<file path="config.mk">
export PLATFORM = ihp-sg13g2
export DESIGN_NAME = dice_roll_ctrl
export DESIGN_NICKNAME = d
export VERILOG_FILES = /design/src/rtl/dice_pkg.sv /design/src/rtl/dice_roll_ctrl_counter.sv /design/src/rtl/dice_roll_ctrl.sv
export SDC_FILE = /design/constraint.sdc
export NUM_CORES = 1
export LEC_CHECK = 0
export BUFFER_PORTS_ARGS = -buffer_cell sg13g2_buf_4
export CAP_MARGIN = 15
export CORE_MARGIN = 20
export CORE_UTILIZATION = 58
export DETAILED_ROUTE_END_ITERATION = 8
export PLACE_DENSITY = 0.88
export SETUP_SLACK_MARGIN = 0.4
export SLEW_MARGIN = 20
export SYNTH_ARGS = -nofsm -noshare
export SYNTH_HDL_FRONTEND = slang
export SYNTH_SLANG_ARGS = --single-unit
</file>
<file path="constraint.sdc">
create_clock -name clk -period 1.7 [get_ports clk]
set_input_delay 0.34 -clock clk [delete_from_list [all_inputs] [get_ports clk]]
set_output_delay 0.34 -clock clk [all_outputs]
set_load 0.01 [all_outputs]
</file>
<file path="src/rtl/dice_pkg.sv">
// Shared types and constants for the dice game roll controller.
package dice_pkg;

    typedef enum logic [1:0] {
        S_FIRST = 2'd0,
        S_POINT = 2'd1,
        S_WIN   = 2'd2,
        S_LOSE  = 2'd3
    } state_e;

    localparam logic [2:0] DIE_MAX    = 3'd6;
    localparam logic [3:0] NATURAL_7  = 4'd7;
    localparam logic [3:0] NATURAL_11 = 4'd11;
    localparam logic [3:0] CRAPS_2    = 4'd2;
    localparam logic [3:0] CRAPS_3    = 4'd3;
    localparam logic [3:0] CRAPS_12   = 4'd12;
    localparam logic [3:0] SEVEN_OUT  = 4'd7;

    function automatic logic is_rolling(input state_e s);
        return (s == S_FIRST) || (s == S_POINT);
    endfunction

endpackage

</file>
<file path="src/rtl/dice_roll_ctrl_counter.sv">
// One die: a 1..6 modulo counter whose wrap output carries into the next die.
module dice_counter
    import dice_pkg::*;
(
    input  logic       clk,
    input  logic       rst,
    input  logic       en,
    output logic [2:0] val,
    output logic       wrap
);

    logic [2:0] val_q, val_d;

    always_comb begin
        wrap  = en && (val_q == DIE_MAX);
        val_d = val_q;
        if (en) begin
            val_d = (val_q == DIE_MAX) ? 3'd1 : val_q + 3'd1;
        end
    end

    always_ff @(posedge clk or posedge rst) begin
        if (rst) begin
            val_q <= 3'd1;
        end else begin
            val_q <= val_d;
        end
    end

    assign val = val_q;

endmodule

</file>
<file path="src/rtl/dice_roll_ctrl.sv">
// Dice roller and craps rule FSM feeding the two-digit display decoder.
// Optional roll counter output enabled by defining DICE_ROLL_COUNT_EN.
module dice_roll_ctrl
    import dice_pkg::*;
#(
    parameter int unsigned ROLL_DIV = 1
) (
    input  logic       clk,
    input  logic       rst,
    input  logic       roll_btn,
    input  logic       new_game,
    output logic [2:0] die1,
    output logic [2:0] die2,
    output logic [3:0] sum,
    output logic [3:0] point,
    output logic       win,
    output logic       lose
`ifdef DICE_ROLL_COUNT_EN
    ,
    output logic [3:0] roll_count
`endif
);

    localparam logic [7:0] DIV_LAST = 8'(ROLL_DIV - 1);

    logic       btn_q;
    logic [7:0] pre_q, pre_d;
    state_e     state_q, state_d;
    logic [3:0] sum_q, sum_d;
    logic [3:0] point_q, point_d;
    logic       win_q, win_d;
    logic       lose_q, lose_d;
    logic       adv, rel, accept;
    logic       d1_wrap, die2_wrap_unused;
    logic [3:0] roll_sum;

    dice_counter u_die1 (
        .clk  (clk),
        .rst  (rst),
        .en   (adv),
        .val  (die1),
        .wrap (d1_wrap)
    );

    dice_counter u_die2 (
        .clk  (clk),
        .rst  (rst),
        .en   (d1_wrap),
        .val  (die2),
        .wrap (die2_wrap_unused)
    );

    assign roll_sum = {1'b0, die1} + {1'b0, die2};

    always_comb begin
        pre_d   = roll_btn ? ((pre_q == DIV_LAST) ? 8'd0 : pre_q + 8'd1) : 8'd0;
        adv     = roll_btn && (pre_q == DIV_LAST) && is_rolling(state_q);
        rel     = btn_q && !roll_btn;
        accept  = rel && is_rolling(state_q) && !new_game;
        state_d = state_q;
        sum_d   = sum_q;
        point_d = point_q;
        if (new_game) begin
            state_d = S_FIRST;
            point_d = 4'd0;
        end else if (accept) begin
            sum_d = roll_sum;
            unique case (state_q)
                S_FIRST: begin
                    if (roll_sum == NATURAL_7 || roll_sum == NATURAL_11) begin
                        state_d = S_WIN;
                    end else if (roll_sum == CRAPS_2 || roll_sum == CRAPS_3 ||
                                 roll_sum == CRAPS_12) begin
                        state_d = S_LOSE;
                    end else begin
                        point_d = roll_sum;
                        state_d = S_POINT;
                    end
                end
                S_POINT: begin
                    if (roll_sum == point_q) begin
                        state_d = S_WIN;
                    end else if (roll_sum == SEVEN_OUT) begin
                        state_d = S_LOSE;
                    end
                end
                default: ;
            endcase
        end
        win_d  = (state_d == S_WIN);
        lose_d = (state_d == S_LOSE);
    end

    always_ff @(posedge clk or posedge rst) begin
        if (rst) begin
            btn_q   <= 1'b0;
            pre_q   <= 8'd0;
            state_q <= S_FIRST;
            sum_q   <= 4'd0;
            point_q <= 4'd0;
            win_q   <= 1'b0;
            lose_q  <= 1'b0;
        end else begin
            btn_q   <= roll_btn;
            pre_q   <= pre_d;
            state_q <= state_d;
            sum_q   <= sum_d;
            point_q <= point_d;
            win_q   <= win_d;
            lose_q  <= lose_d;
        end
    end

    assign sum   = sum_q;
    assign point = point_q;
    assign win   = win_q;
    assign lose  = lose_q;

`ifdef DICE_ROLL_COUNT_EN
    logic [3:0] rc_q, rc_d;

    always_comb begin
        rc_d = rc_q;
        if (new_game) begin
            rc_d = 4'd0;
        end else if (accept && rc_q != 4'd15) begin
            rc_d = rc_q + 4'd1;
        end
    end

    always_ff @(posedge clk or posedge rst) begin
        if (rst) begin
            rc_q <= 4'd0;
        end else begin
            rc_q <= rc_d;
        end
    end

    assign roll_count = rc_q;
`endif

endmodule

</file>
==> impl_metrics.toml, run 1 <==
[detailed_routing]
wl_metal2_um = 2820
drtIter0Drc = 113
wl_metal4_um = 513
routed_via_density = 6.24
drt_pass1_iterations = 4
wirelength_um = 5460
metal3WireLength_um = 2130
via_count = 1385
post-route-drc-count = 0
final_antenna_net_count = 0
avgRoutedWirePerCell_um = 24.6

[synth]
yosysUniqueCellTypes = 30
synthesis.area_um2 = 2870
synthXorXnorAreaFrac_pct = 9.10
synthDominantCellAreaShare_pct = 46.1
synth_area_leader_cell = "dfrbpq_1"
avgSynthCellArea_um2 = 16.4
yosysSeqAreaShare_pct = 46.1
synthMuxAreaShare_pct = 5.06
synth_cells = 175
synth_comb_area_leader = "simple AND/OR/NAND/NOR gates"
synth_compound_area_share_pct = 8.60
ys_ff_latch = 27
yosysWarnings = 1
yosys-top-cells-area = "dfrbpq_1, xnor2_1, mux2_1"
synthSimpleGateAreaFrac_pct = 27.9
syn_nets = 179

[floorplanning]
start_util_pct = 63.7
core_area_um2 = 4500
fp.dieW_um = 110
rows = 17
die_area_um2 = 12200
dieHeight_um = 110
taps = 0
io_pins = 20

[worst_setup_path]
crit_family = "XOR/XNOR gates"
crit_top_cell = "xnor2_1"
cp.arrival_ns = 1.38
cp-startpoint = "u_die1.val[1]"
start_kind = "flop"
crit_required_ns = 1.77
cp_slowest_cell = "dfrbpq_2"
cp-end-kind = "flop"
worstSetupPathType = "flop to flop"
crit_chain = "buf_8 -> xnor2_1 -> xnor2_1 -> mux2_1 -> buf_1 -> nor3_2 -> a21o_1 -> a21oi_1"
critical_path_buf_inv_count = 2
cp_max_fo = 5
timing.rr.start = "u_die1.val[1]"
slowest_delay_ns = 0.23

[timing]
clock_skew_ns = 0.0117
relSlewSlack_pct = 84.7
min_period_over_period_pct = 77.0
max_freq_mhz = 764
drv_fanout = 0
fin_ws_ns = 0.391
slew_viol_final = 0
tns_ns = 0
tightest_slew_ns = 0.384
finalHoldViolations = 0
setup_viol = 0
rsz0062_at_grt = "yes"
fin_crit_ns = 1.31

[power_and_ir_drop]
p_switching_mw = 0.847
powerDensity_nw_per_um2 = 765
p_comb_share_pct = 45.7
peakVddDrop_mv = 11.0
seqPwrFrac_pct = 45.1
p_int_mw = 1.81
switching_share_pct = 31.9
p_leak_nw = 88.4
pwr-share-clk_pct = 9.2

[flow_run]
maxCapViolCount = 0

[layout]
fin_area_um2 = 3470
synthToLayoutAreaGrowth_pct = 20.8
diodes = 0
regArea_um2 = 1330
final_cells = 222
nNetsFinal = 227
multiInputGateArea_um2 = 1490
utilization_pct = 77.0
drive_above_1_share_pct = 22.1
fillCellCount = 190

[placed_design]
dp_worst_setup_slack_ns = 0.325
dp_hpwl_um = 3760
place_area_um2 = 3170
dp_cells = 198
port_buffers = 19
place.gp.congestion = 0.474

[clock_network]
cts_buffers = 5
htreeDepth = 2
cts_root_buf = "buf_4"
cts_sinks = 27
ctsLongestPathBuffers = 2
clkLatencyLatePin_ns = 0.20
cts_tree = "built"
hold_buffers = 0
cts.clk_slew.worst_paths_ns = 0.06

[grt]
overflow = 0
grt_antenna_before_repair = 0
grt_pass1_vias = 1321
grt_usage_pct = 6.12
grt_max_degree = 9
grt_pass1_wl_um = 8470

[outcome]
outcome = "completed"

[min_path]
min_path_type = "primary input to flop"
hold_start = "roll_btn"
[routing by layer]
layer   global-route usage (%)  share of wire (%)  vias to the layer above
Metal1                       -                  -                      709
Metal2                    16.8                 52                      601
Metal3                    8.68                 39                       75
Metal4                   0.118                9.4                        0
Metal5                       0                  0                        -
[cell usage in the layout, fill, tap and decap left out, drive strengths merged]
cell and count:
buf 53, dfrbpq 27, xnor2 13, nand2b 13
nand2 13, a21oi 12, and2 11, nand3 10
nor2 10, nor3 9, o21ai 8, mux2 8
inv 7, xor2 5, nand3b 4, a21o 4
nand4 3, or2 3, nor4 3, or3 2
a221oi 1, or4 1, nor2b 1, and3 1
[cells in the mapped netlist]
cell       n
or3_1      2
or4_1      1
nand2_1   12
nor4_1     2
nor3_2     2
nand2b_1  12
and3_1     1
a21o_1     4
and2_1    11
buf_2      6
nand4_1    3
xor2_1     5
xnor2_1   13
mux2_1     8
or2_1      3
nor2_2     1
nor2b_1    1
nor3_1     7
a21oi_1   12
nor2_1     9
nand3b_1   4
nand2b_2   1
nand3_1   10
o21ai_1    8
a221oi_1   1
dfrbpq_1  27
buf_1      1
nand2_2    1
nor4_2     1
inv_1      6
[what timing repair did]
action	in CTS	in global routing
setup buffers	6	12
pin swaps	4	10
setup endpoints to repair	10	10
gates resized for setup	5	16
[cell families (layout without fill, tap and decap cells)]
group / Yosys count / in the layout
AO/OA/AOI/OAI: 25 / 25
XOR/XNOR: 18 / 18
buffers and inverters: 13 / 60
flip-flops: 27 / 27
multiplexers: 8 / 8
AND/OR/NAND/NOR: 84 / 84
[cell type report]
class,instances,area share (%)
Inverter,6,0.994
Clock inverter,1,0.157
Multi-Input combinational cell,135,42.9
Sequential cell,27,38.4
Timing Repair Buffer,48,15.4
Clock buffer,5,2.09
[sequential cells by signal, summed over array words and instances, names as in the netlist]
| name | cells |
|---|---|
| btn_q | 1 |
| lose | 1 |
| point | 4 |
| pre_q | 8 |
| state_q | 2 |
| sum | 4 |
| u_die1.val | 3 |
| u_die2.val | 3 |
| win | 1 |
[per-stage QoR]
step	total power, mW	hold WS (ns)
6_report	2.65	0.296
5_1_grt	2.81	0.291
4_1_cts	2.49	0.293
3_5_place_dp	2.19	0.301
3_3_place_gp	2.15	0.297
2_1_floorplan	1.87	0.306
[final timing paths]
check,to,cells past startpoint,slack (ns)
hold reg to reg,sum[0],2,0.32
setup reg to reg,lose,8,0.39
max in group asynchronous,win,3,0.88
setup / recovery,lose,8,0.39
min in group asynchronous,u_die1.val[1],2,0.49
hold / removal,pre_q[0],3,0.30
[worst register-to-register path: stages, from the launching register on]
cell	delay (ns)
dfrbpq_2	0.23
buf_8	0.09
xnor2_1	0.12
xnor2_1	0.14
mux2_1	0.20
buf_1	0.08
nor3_2	0.13
a21o_1	0.15
a21oi_1	0.05
[power groups by stage]
| stage | Combinational (mW) | Sequential [mW] | Clock, mW |
|---|---|---|---|
| 4_1_cts | 1.05 | 1.19 | 0.247 |
| 3_5_place_dp | 0.988 | 1.20 | 0 |
| 6_report | 1.21 | 1.20 | 0.243 |
| 5_1_grt | 1.32 | 1.21 | 0.269 |
| 2_1_floorplan | 0.708 | 1.16 | 0 |
| 3_3_place_gp | 0.964 | 1.19 | 0 |
(Power assumes the default switching activity.)
==> inputs of run 2 (changes only) <==
Settings changed: CORE_UTILIZATION 58 to 52, PLACE_DENSITY 0.88 to 0.84.
Clock period 1.7 ns to 1.15 ns, I/O delays scaled along.
==> run 2 against run 1 <==
  * The flow now finishes with violations (negative setup slack)
  * Sequential cell count unchanged
  * Highest routed layer is now Metal5
  * Final cell count up 13%
  * Critical endpoint is now state_q[1]
  * Sequential power is 51% higher
==> impl_metrics.toml, run 2 (synthesized netlist as in run 1, its figures left out) <==
[placed_design]
dp_hpwl_um = 4150
dp_worst_setup_slack_ns = -0.0456
place_area_um2 = 3310
port_buffers = 19
place.gp.congestion = 0.514

[min_path]
min_path_type = "primary input to flop"
holdPathStages = 2

[floorplanning]
io_pins = 20
die_area_um2 = 13100
start_util_pct = 57.1
core_area_um2 = 5030
rows = 18
taps = 0
fp.dieW_um = 114
dieHeight_um = 114

[timing]
clock_skew_ns = 0.0112
tightest_slew_ns = 0.249
finalHoldViolations = 0
max_freq_mhz = 732
rsz0062_at_grt = "yes"
slew_viol_final = 0
fin_crit_ns = 1.37
drv_fanout = 0
fin_hold_ws_ns = 0.202
relSlewSlack_pct = 90.1
setup_viol = 11
min_period_over_period_pct = 119
fin_ws_ns = -0.216

[grt]
grt_antenna_before_repair = 0
grt_pass1_wl_um = 10500
grt_max_degree = 9
overflow = 0
grt_pass1_vias = 1644
grt_usage_pct = 7.44

[layout]
largest_register_ffs = 8
diodes = 0
nNetsFinal = 254
fin_area_um2 = 4010
fillCellCount = 170
largest_register = "pre_q"
layout_commonest_cell = "buf_1"
synthToLayoutAreaGrowth_pct = 39.7
mostFrequentLayoutCells = "buf_1, buf_2, dfrbpq_2"
drive_above_1_share_pct = 41.4

[power_and_ir_drop]
powerDensity_nw_per_um2 = 1150
power.total_mw = 4.60
p_leak_nw = 107
peakVddDrop_mv = 13.5

[detailed_routing]
final_antenna_net_count = 0
wirelength_um = 7390
drt_pass1_iterations = 4
post-route-drc-count = 0
drtIter0Drc = 212
via_count = 1664
avgRoutedWirePerCell_um = 29.4
routed_via_density = 6.63

[clock_network]
cts_tree = "built"
cts_sinks = 27
clkLatencyLatePin_ns = 0.20
htreeDepth = 2
cts_root_buf = "buf_4"
cts.clk_slew.worst_paths_ns = 0.06
cts_buffers = 5
ctsLongestPathBuffers = 2

[worst_setup_path]
start_kind = "flop"
cp_max_fo = 7
worst-r2r-cell-count = 7
cp-end-kind = "flop"
worstSetupPathType = "flop to flop"
cp.arrival_ns = 1.44
regToRegSetupSlack_ns = -0.22
crit_required_ns = 1.23

[outcome]
violations = "negative setup slack"
outcome = "finished with violations"

[flow_run]
maxCapViolCount = 0
[run 2: path summary, 6_finish.rpt]
kind | endpoint | from
max | state_q[1] | u_die1.val[1]
min | point[1] | new_game
max reg2reg | state_q[1] | u_die1.val[1]
min reg2reg | sum[2] | sum[2]
max in group asynchronous | pre_q[3] | rst
min in group asynchronous | sum[0] | rst
[run 2: critical path: stages (launching register included)]
cell      delay [ns]
dfrbpq_2        0.26
xnor2_1         0.18
xnor2_1         0.15
mux2_1          0.21
nand2_1         0.07
nand4_1         0.21
buf_1           0.12
nand2_1         0.03
[run 2: metrics by stage]
| stage | utilization [%] | instances | setup TNS [ns] |
|---|---|---|---|
| final | 79.7 | 251 | -1.33 |
| after global routing | 79.7 | 251 | -1.80 |
| after CTS | 76.6 | 244 | -0.0333 |
| after detailed placement | 65.8 | 211 | -0.123 |
| after global placement | 65.8 | 211 | 0 |
| after floorplan | - | 175 | 0 |
[run 2: area by class of cell]
cell class	count	area (um2)	area share (%)
Clock buffer	7	87.1	2.17
Clock inverter	1	5.44	0.136
Inverter	6	52.6	1.31
Multi-Input combinational cell	135	1550	38.7
Sequential cell	27	1360	33.9
Timing Repair Buffer	75	953	23.8
[run 2: report_power, final]
part | switching, mW | total (mW) | internal [mW]
clock | 0.214 | 0.398 | 0.183
combinational | 1.13 | 2.39 | 1.26
sequential | 0.194 | 1.81 | 1.62
[run 2: what timing repair did]
item                       in CTS  in global routing
setup endpoints to repair      32                 37
gates cloned                    0                  0
hold buffers                    0                  0
pin swaps                      21                 21
gates resized for setup        49                 27
setup buffers                  25                  7
[run 2: per-layer routing]
layer,vias to the layer above,wire length [um],GRT usage [%]
Metal5,-,33,0
Metal4,2,750,1.16
Metal3,101,2970,11.3
Metal2,788,3640,18.3
Metal1,773,-,-
